==> src/rtl/multi_operand_summer.sv <==
// -----------------------------------------------------------------------------
// multi_operand_summer
//
// Sequential multi-operand adder with a ready/valid handshake on both sides.
// A vector of NUM_IN operands is captured in one accept cycle. The operands are
// then added into a WIDTH-bit accumulator one per clock, in index order. The
// result is the sum modulo 2^WIDTH plus an overflow flag. The flag is sticky for
// the whole transaction. The in_signed bit, sampled at accept, selects whether
// overflow is judged as unsigned (carry out) or as two's-complement.
//
// Parameters
//   WIDTH      operand and sum width in bits (>= 2)
//   NUM_IN     operands per transaction (>= 2)
//
// Ports
//   clk        rising-edge clock
//   rst        asynchronous, active-high reset
//   in_valid   operand vector present on in_data/in_signed
//   in_ready   block is idle and can accept a vector
//   in_data    operand i at bits [i*WIDTH +: WIDTH]
//   in_signed  overflow mode for this transaction (1 = signed, 0 = unsigned)
//   out_valid  sum/ovf hold a finished result
//   out_ready  consumer takes the result
//   sum        accumulator (partial sums are visible while accumulating)
//   ovf        sticky overflow of the current/last transaction
// -----------------------------------------------------------------------------
module multi_operand_summer #(
    parameter int WIDTH  = 32,
    parameter int NUM_IN = 8
) (
    input  logic                     clk,
    input  logic                     rst,
    input  logic                     in_valid,
    output logic                     in_ready,
    input  logic [NUM_IN*WIDTH-1:0]  in_data,
    input  logic                     in_signed,
    output logic                     out_valid,
    input  logic                     out_ready,
    output logic [WIDTH-1:0]         sum,
    output logic                     ovf
);

    localparam int IDX_W = $clog2(NUM_IN);
    localparam logic [IDX_W-1:0] LAST_IDX = IDX_W'(NUM_IN - 1);

    typedef enum logic [1:0] {
        IDLE = 2'd0,
        ACC  = 2'd1,
        DONE = 2'd2
    } state_t;

    state_t state;
    state_t state_next;

    logic [WIDTH-1:0] ops [NUM_IN];
    logic             mode_signed;
    logic [IDX_W-1:0] idx;
    logic [WIDTH-1:0] acc;
    logic             acc_ovf;

    logic             accept;
    logic             consume;
    logic             last_step;

    logic [WIDTH-1:0] cur_op;
    logic [WIDTH:0]   step_wide;
    logic             unsigned_step_ovf;
    logic             signed_step_ovf;
    logic             step_ovf;

    // Handshake decode straight from the state register. Because in_ready is
    // only high in IDLE and out_valid only in DONE, a result handshake and a
    // new accept can never fall on the same edge.
    assign in_ready  = (state == IDLE);
    assign out_valid = (state == DONE);
    assign accept    = in_ready && in_valid;
    assign consume   = out_valid && out_ready;
    assign last_step = (state == ACC) && (idx == LAST_IDX);

    assign sum = acc;
    assign ovf = acc_ovf;

    // One add per cycle: widen by one bit so the unsigned carry is bit WIDTH.
    // Signed overflow is the classic "same-sign addends, different-sign
    // result" rule. Both rules are computed, and the mode latched at accept
    // selects one.
    assign cur_op            = ops[idx];
    assign step_wide         = {1'b0, acc} + {1'b0, cur_op};
    assign unsigned_step_ovf = step_wide[WIDTH];
    assign signed_step_ovf   = (acc[WIDTH-1] == cur_op[WIDTH-1]) &&
                               (step_wide[WIDTH-1] != acc[WIDTH-1]);
    assign step_ovf          = mode_signed ? signed_step_ovf : unsigned_step_ovf;

    // State register.
    always_ff @(posedge clk or posedge rst) begin
        if (rst) begin
            state <= IDLE;
        end else begin
            state <= state_next;
        end
    end

    // Next-state logic. ACC always runs for exactly NUM_IN cycles. The exit
    // is taken on the cycle that adds the final operand.
    always_comb begin
        state_next = state;
        case (state)
            IDLE: begin
                if (in_valid) begin
                    state_next = ACC;
                end
            end
            ACC: begin
                if (idx == LAST_IDX) begin
                    state_next = DONE;
                end
            end
            DONE: begin
                if (out_ready) begin
                    state_next = IDLE;
                end
            end
            default: begin
                state_next = IDLE;
            end
        endcase
    end

    // Operand and mode capture. These registers are written only at accept,
    // so in_data and in_signed are free to change during the transaction.
    always_ff @(posedge clk or posedge rst) begin
        if (rst) begin
            for (int i = 0; i < NUM_IN; i++) begin
                ops[i] <= '0;
            end
            mode_signed <= 1'b0;
        end else if (accept) begin
            for (int i = 0; i < NUM_IN; i++) begin
                ops[i] <= in_data[i*WIDTH +: WIDTH];
            end
            mode_signed <= in_signed;
        end
    end

    // Operand index. It is held at the last index when that operand is added,
    // so it never wraps even when NUM_IN is a power of two.
    always_ff @(posedge clk or posedge rst) begin
        if (rst) begin
            idx <= '0;
        end else if (accept) begin
            idx <= '0;
        end else if ((state == ACC) && !last_step) begin
            idx <= idx + 1'b1;
        end
    end

    // Accumulator and sticky overflow. These registers are cleared at accept
    // and updated only in ACC. That keeps the result stable through DONE,
    // under backpressure, and in IDLE until the next vector is taken.
    always_ff @(posedge clk or posedge rst) begin
        if (rst) begin
            acc     <= '0;
            acc_ovf <= 1'b0;
        end else if (accept) begin
            acc     <= '0;
            acc_ovf <= 1'b0;
        end else if (state == ACC) begin
            acc     <= step_wide[WIDTH-1:0];
            acc_ovf <= acc_ovf | step_ovf;
        end
    end

    // consume is implied by the DONE -> IDLE transition. It is kept as a
    // named term so the result handshake is easy to find in a waveform.
    logic consume_seen;
    always_ff @(posedge clk or posedge rst) begin
        if (rst) begin
            consume_seen <= 1'b0;
        end else begin
            consume_seen <= consume;
        end
    end

    logic unused_ok;
    assign unused_ok = consume_seen;

endmodule

==> config.mk <==
export PLATFORM = asap7
export DESIGN_NAME = multi_operand_summer
export DESIGN_NICKNAME = d
export VERILOG_FILES = /design/src/rtl/multi_operand_summer.sv
export SDC_FILE = /design/constraint.sdc
export NUM_CORES = 1
export LEC_CHECK = 0
export ABC_CLOCK_PERIOD_IN_PS = 990
export BUFFER_PORTS_ARGS = -buffer_cell BUFx2_ASAP7_75t_R
export CAP_MARGIN = 20
export CORE_ASPECT_RATIO = 1.25
export CORE_MARGIN = 2.5
export CORE_UTILIZATION = 53
export CORNER = TC
export CTS_CLUSTER_DIAMETER = 5
export CTS_CLUSTER_SIZE = 12
export DETAILED_ROUTE_END_ITERATION = 6
export GPL_TIMING_DRIVEN = 0
export HOLD_SLACK_MARGIN = 3.0
export PLACE_DENSITY_LB_ADDON = 0.25
export SYNTH_ARGS = -nofsm -noshare
export SYNTH_HDL_FRONTEND = slang
export SYNTH_SLANG_ARGS = --single-unit
==> constraint.sdc <==
# times in ps, capacitances in fF
create_clock -name clk -period 990 [get_ports clk]
set_input_delay 247.5 -clock clk [delete_from_list [all_inputs] [get_ports clk]]
set_output_delay 247.5 -clock clk [all_outputs]
set_load 2 [all_outputs]
==> results.json, run 1 <==
{
  "rows": 89,
  "cts-root-buf": "BUFx8",
  "status": "finished, final reports clean",
  "drive_gt1_frac": 0.4432,
  "final_nets": 2718,
  "clk_latency_ps": 96,
  "ys_types": 39,
  "dp_slack_ps": 400.7,
  "arrival_ps": 669,
  "reg2reg_from": "idx[1]",
  "placed_area_sq_um": 293.7,
  "gp_congestion": 0.6303,
  "rsz0062_at_grt": "no",
  "cp_cell_sequence": "BUFx3, BUFx2, AO21x1, AOI22x1, AND2x2, FAx1, AO21x1, AO31x2, AO21x1, AO21x1, AO21x1, OA21x2, OR4x1, NAND3x1, AO21x1",
  "final.setup.tns_ps": 0,
  "gr-total-overflow": 0,
  "area_growth_pct": 22.21,
  "track_usage": 0.1287,
  "yosys_warnings": 1,
  "setup_viol": 0,
  "numCtsBuffers": 38,
  "startpoint_type": "flip-flop",
  "vias_per_cell": 7.740,
  "grt_pass1_wl_um": 11330,
  "syn-cell-area_sq_um": 252.8,
  "drtIter0Drc": 449,
  "ir_worst_vdd_mv": 3.114,
  "startpoint": "idx[1]",
  "fmax_mhz": 1663,
  "die_area_sq_um": 721.7,
  "fin_ws_ps": 388.8,
  "period_needed_ps": 601.2,
  "cp.required_ps": 1058,
  "cts_sinks": 295,
  "htreeDepth": 2,
  "dp.cells": 2594,
  "ys_top_cells_by_count": "295 x DFFASRHQNx1, 284 x OA21x2, 246 x NAND2x1, 167 x INVx1, 137 x OR2x2",
  "cpPeakStageDelay_ps": 75,
  "holdCritPathClass": "reg -> reg",
  "io_buffers": 295,
  "tightest_slew_ps": 180.7,
  "cts_tree": "built",
  "ys_seq_area_frac": 0.4424,
  "max-cap-violations": 0,
  "drc": 0,
  "async_flop_share": 1.000,
  "ant_nets": 0,
  "synth_ff_type": "DFFASRHQNx1",
  "ctsHoldBuffers": 0,
  "synth_top_area_share": 0.4424,
  "core_sq_um": 468.4,
  "cp_common_cell": "AO21x1",
  "start_util": 0.5396,
  "postCtsSetupRepairBufs": 0,
  "wire_per_inst_um": 3.016,
  "hold_slack_ps": 57.09,
  "cp_max_fo": 10,
  "crit_type": "reg -> reg",
  "finalClockSkew_ps": 11.49,
  "synth_seq_cells": 295,
  "syn-instance-count": 1824,
  "synth.most_common_cell": "DFFASRHQNx1",
  "ctsLongestPathBuffers": 3,
  "ios": 296,
  "endpoint_kind": "flip-flop",
  "cts_resized": 0,
  "finalInstanceArea_sq_um": 308.9,
  "clk_pin_slew_ps": 11,
  "firstDrtPassIters": 5,
  "avgSynthCellArea_sq_um": 0.1386,
  "finalHoldViolCount": 0,
  "synthTopCellsByArea": "DFFASRHQNx1 44%, OA21x2 11%, NAND2x1 8.5%",
  "finalPower_mw": 3.189,
  "drv_slew": 0,
  "grt_pass1_vias": 18230,
  "post-route-period-util": 0.6073,
  "dieHeight_um": 29.42,
  "dp_hpwl_um": 6335,
  "wl_um": 8023,
  "p_leak_nw": 219.3,
  "num_antenna_cells": 0,
  "power.density_nw_per_um2": 10320,
  "dieWidth_um": 24.53,
  "maxSlewHeadroom": 0.4353,
  "yosys.area.top_type": "DFFASRHQNx1",
  "via_count": 20590,
  "utilization": 0.6594,
  "finalNonFillerCells": 2660,
  "grt_max_degree": 95,
  "min-delay-start": "sum[17]",
  "slowest_stage": "DFFASRHQNx1"
}
-- state kept, by name (all words and copies together), names as in the netlist --
name,flops
idx,3
state,2
ovf,1
sum,32
mode_signed,1
ops,256
-- worst max-delay path: cells and delay by family, from the launching register on --
family          cells  cell delay [ps]
flops               1               74
fa+ha+maj           1               39
simple gates        3               91
buf+inv             2               87
compound gates      9              279
-- layout by cell type, fill, tap and decap left out, drive strengths merged, types with 6 or more instances in the layout --
cell / netlist / final
MAJ: 7 / 7
NAND3: 14 / 14
AND4: 17 / 17
NOR2: 35 / 35
AO32: 7 / 7
AO21: 123 / 123
OR2: 137 / 137
OR3: 54 / 54
BUF: 114 / 464
DFFASRHQN: 295 / 295
OA21: 284 / 284
INV: 168 / 181
OR4: 6 / 6
OAI21: 30 / 30
OA211: 107 / 107
TIEHI: 1 / 295
AND3: 56 / 56
XOR2: 6 / 6
NAND2: 246 / 246
XNOR2: 28 / 28
AO221: 12 / 12
AOI21: 10 / 10
AND2: 46 / 46
-- worst paths after layout --
path	to	slack (ps)	cells after the start
max in group asynchronous	ops[153]	549	5
max	sum[20]	389	15
min reg2reg	sum[17]	57	1
min in group asynchronous	sum[11]	169	2
min	sum[17]	57	1
max reg2reg	sum[20]	389	15
-- cell families (layout without fill, tap and decap cells) --
group,Yosys count,in the layout,share of synthesized area
buf+inv,282,646,0.06529
fa+ha+maj,8,8,0.004441
xor+xnor,34,34,0.02163
compound gates,590,590,0.2475
simple gates,614,614,0.2185
flops,295,295,0.4424
other cells,1,295,0.0001730
-- area by class of cell --
type / instances / area [sq um]
Fill cell: 2566 / 159.5
Multi-Input combinational cell: 1246 / 124.4
Sequential cell: 295 / 111.8
Timing Repair Buffer: 298 / 22.82
Clock buffer: 52 / 13.60
Tie cell: 295 / 12.90
Buffer: 114 / 9.142
Inverter: 168 / 7.465
Tap cell: 178 / 5.190
Clock inverter: 14 / 1.560
-- power by group --
part | switching (mW) | internal, mW | total, mW | leakage (nW)
registers | 0.108 | 0.635 | 0.743 | 55.4
clock network | 0.168 | 0.292 | 0.460 | 22.6
logic | 0.967 | 1.02 | 1.99 | 141
total | 1.24 | 1.95 | 3.19 | 219
-- routing by layer --
layer	global-route usage	wire length (um)	vias to the layer above
M7	0	0	-
M6	0	0	2
M5	0.05424	574	4
M4	0.06319	1407	343
M3	0.2564	3718	1943
M2	0.2584	2322	11180
M1	-	-	7113
Power figures use the tool's default switching activity.
==> run 2, diff against run 1 <==
- ABC_CLOCK_PERIOD_IN_PS: 990 -> 500
- clock period: 990 -> 500 ps (I/O delays scaled with it)
==> run 2 against run 1 <==
Compared with the run above: the run now ends with negative setup slack unresolved; critical path depth grew 1; via count up 1.3%; register-to-register slack lost 440 ps; utilization grew 2.0 points; clock-buffer cell count decreased by 3; global-route usage is essentially flat; flip-flop and latch count did not move; sequential share of layout area is 1.1 points lower; critical path type unchanged.
==> results.json, run 2 (synthesis results as in run 1) <==
{
  "drive_gt1_frac": 0.4634,
  "ios": 296,
  "crit_type": "reg -> reg",
  "final_nets": 2780,
  "ctsLongestPathBuffers": 3,
  "ctsHoldBuffers": 0,
  "cts-root-buf": "BUFx8",
  "finalClockSkew_ps": 9.928,
  "maxSlewHeadroom": 0.3548,
  "track_usage": 0.1288,
  "period_needed_ps": 546.7,
  "rsz0062_at_grt": "yes",
  "clk_pin_slew_ps": 11,
  "cpPeakStageDelay_ps": 64,
  "max-cap-violations": 0,
  "status": "finished with violations",
  "grt_pass1_vias": 18430,
  "setup_viol": 22,
  "cts_sinks": 295,
  "cp_cell_sequence": "BUFx6f, AND2x4, BUFx12f, OA211x2, AOI21x1, AO21x1, FAx1, BUFx3, OA211x2, OR4x1, OA21x2, OA21x2, AO21x2, AO221x1, AND3x1, OR3x1",
  "gp_congestion": 0.6238,
  "firstDrtPassIters": 4,
  "drc": 0,
  "core_sq_um": 468.4,
  "finalHoldViolCount": 0,
  "post-route-period-util": 1.093,
  "fin_ws_ps": -46.75,
  "die_area_sq_um": 721.7,
  "wire_per_inst_um": 3.018,
  "num_antenna_cells": 0,
  "cp_max_fo": 6,
  "drv_slew": 0,
  "holdCritPathClass": "in -> async",
  "fmax_mhz": 1829,
  "gr-total-overflow": 0,
  "rows": 89,
  "cp.required_ps": 581,
  "largest_reg_flops": 256,
  "arrival_ps": 628,
  "violations": "negative setup slack",
  "htreeDepth": 2,
  "top_register": "ops",
  "grt_pass1_wl_um": 11370,
  "finalInstanceArea_sq_um": 318.4,
  "wl_um": 8210,
  "tightest_slew_ps": 206.5,
  "drtIter0Drc": 570,
  "slowest_stage": "DFFASRHQNx1",
  "startpoint_type": "flip-flop",
  "dieWidth_um": 24.53,
  "area_growth_pct": 25.97,
  "dp_hpwl_um": 6285,
  "grt_max_degree": 101,
  "nFillCells": 2383,
  "endpoint_kind": "flip-flop",
  "clk_latency_ps": 96,
  "final_cell_mix": "378 x BUFx2, 295 x DFFASRHQNx1, 295 x TIEHIx1, 284 x OA21x2, 243 x NAND2x1",
  "ant_nets": 0,
  "via_count": 20860,
  "dieHeight_um": 29.42,
  "placed_area_sq_um": 294.0,
  "io_buffers": 295,
  "layout.cells.most_common": "BUFx2",
  "rrSetupSlack_ps": -47,
  "cts_tree": "built",
  "start_util": 0.5396,
  "vias_per_cell": 7.669,
  "numCtsBuffers": 37
}
-- run 2: cell types whose count changed in the layout (fill, tap and decap cells not counted), sizes merged --
cell,before,now
BUF,464,524
CKINVDC,1,3
INV,181,179
-- run 2: repair_timing --
item                       in CTS  in global routing
pin swaps                      35                 42
gates cloned                    0                  5
setup buffers                  35                 25
gates resized for setup        31                 57
hold endpoints to repair        0                  0
setup endpoints to repair      23                 24
-- run 2: worst paths after layout --
| path | startpoint | endpoint | depth (start not counted) |
|---|---|---|---|
| hold / removal | rst | sum[12] | 2 |
| min in group clk | in_data[18] | ops[242] | 2 |
| hold reg to reg | sum[17] | sum[17] | 1 |
| setup reg to reg | idx[2] | sum[26] | 16 |
| setup / recovery | idx[2] | sum[26] | 16 |
| max in group asynchronous | rst | ops[183] | 5 |
-- run 2: worst max-delay path, delay by kind of cell, from the launching register on --
| family | cells | cell delay, ps |
|---|---|---|
| buffers and inverters | 3 | 77 |
| AO/OA/AOI/OAI | 8 | 240 |
| AND/OR/NAND/NOR | 4 | 111 |
| flip-flops | 1 | 64 |
| adder cells (fa/ha/maj) | 1 | 34 |
-- run 2: layer usage --
layer | global-route usage | routed length [um] | vias to the layer above
M1 | - | - | 7236
M2 | 0.2618 | 2311 | 11240
M3 | 0.2453 | 3676 | 2035
M4 | 0.06224 | 1534 | 342
M5 | 0.06720 | 680 | 8
M6 | 0 | 6 | 0
M7 | 0 | 0 | -
-- run 2: through the flow --
stage	utilization	setup TNS, ps	std cells	worst slack, ps	hold WS (ps)
finish	0.6797	-640.1	2720	-46.75	44.16
global route	0.6797	-827.0	2720	-55.71	41.40
CTS	0.6689	-740.4	2692	-50.70	41.65
detailed placement	0.6277	-877.2	2594	-78.49	57.35
global placement	0.6247	-2666	2591	-76.01	56.93
floorplan	-	-42.73	2118	-17.82	55.14
-- run 2: final cells by class --
cell class	count	area, sq um	area share
plain buffers	114	11.69	0.03672
clock buffers	49	13.05	0.04098
clock inverters	14	2.085	0.006548
inverters	168	7.494	0.02354
multi-input cells	1246	125.0	0.3927
flip-flops and latches	295	111.8	0.3512
well taps	178	5.190	0.01630
tie cells	295	12.90	0.04052
repair buffers	361	29.13	0.09149
Power of run 2 is left out: the tool's default activity adds up to more than one toggle a clock period on the data nets, which glitch-free logic cannot reach.
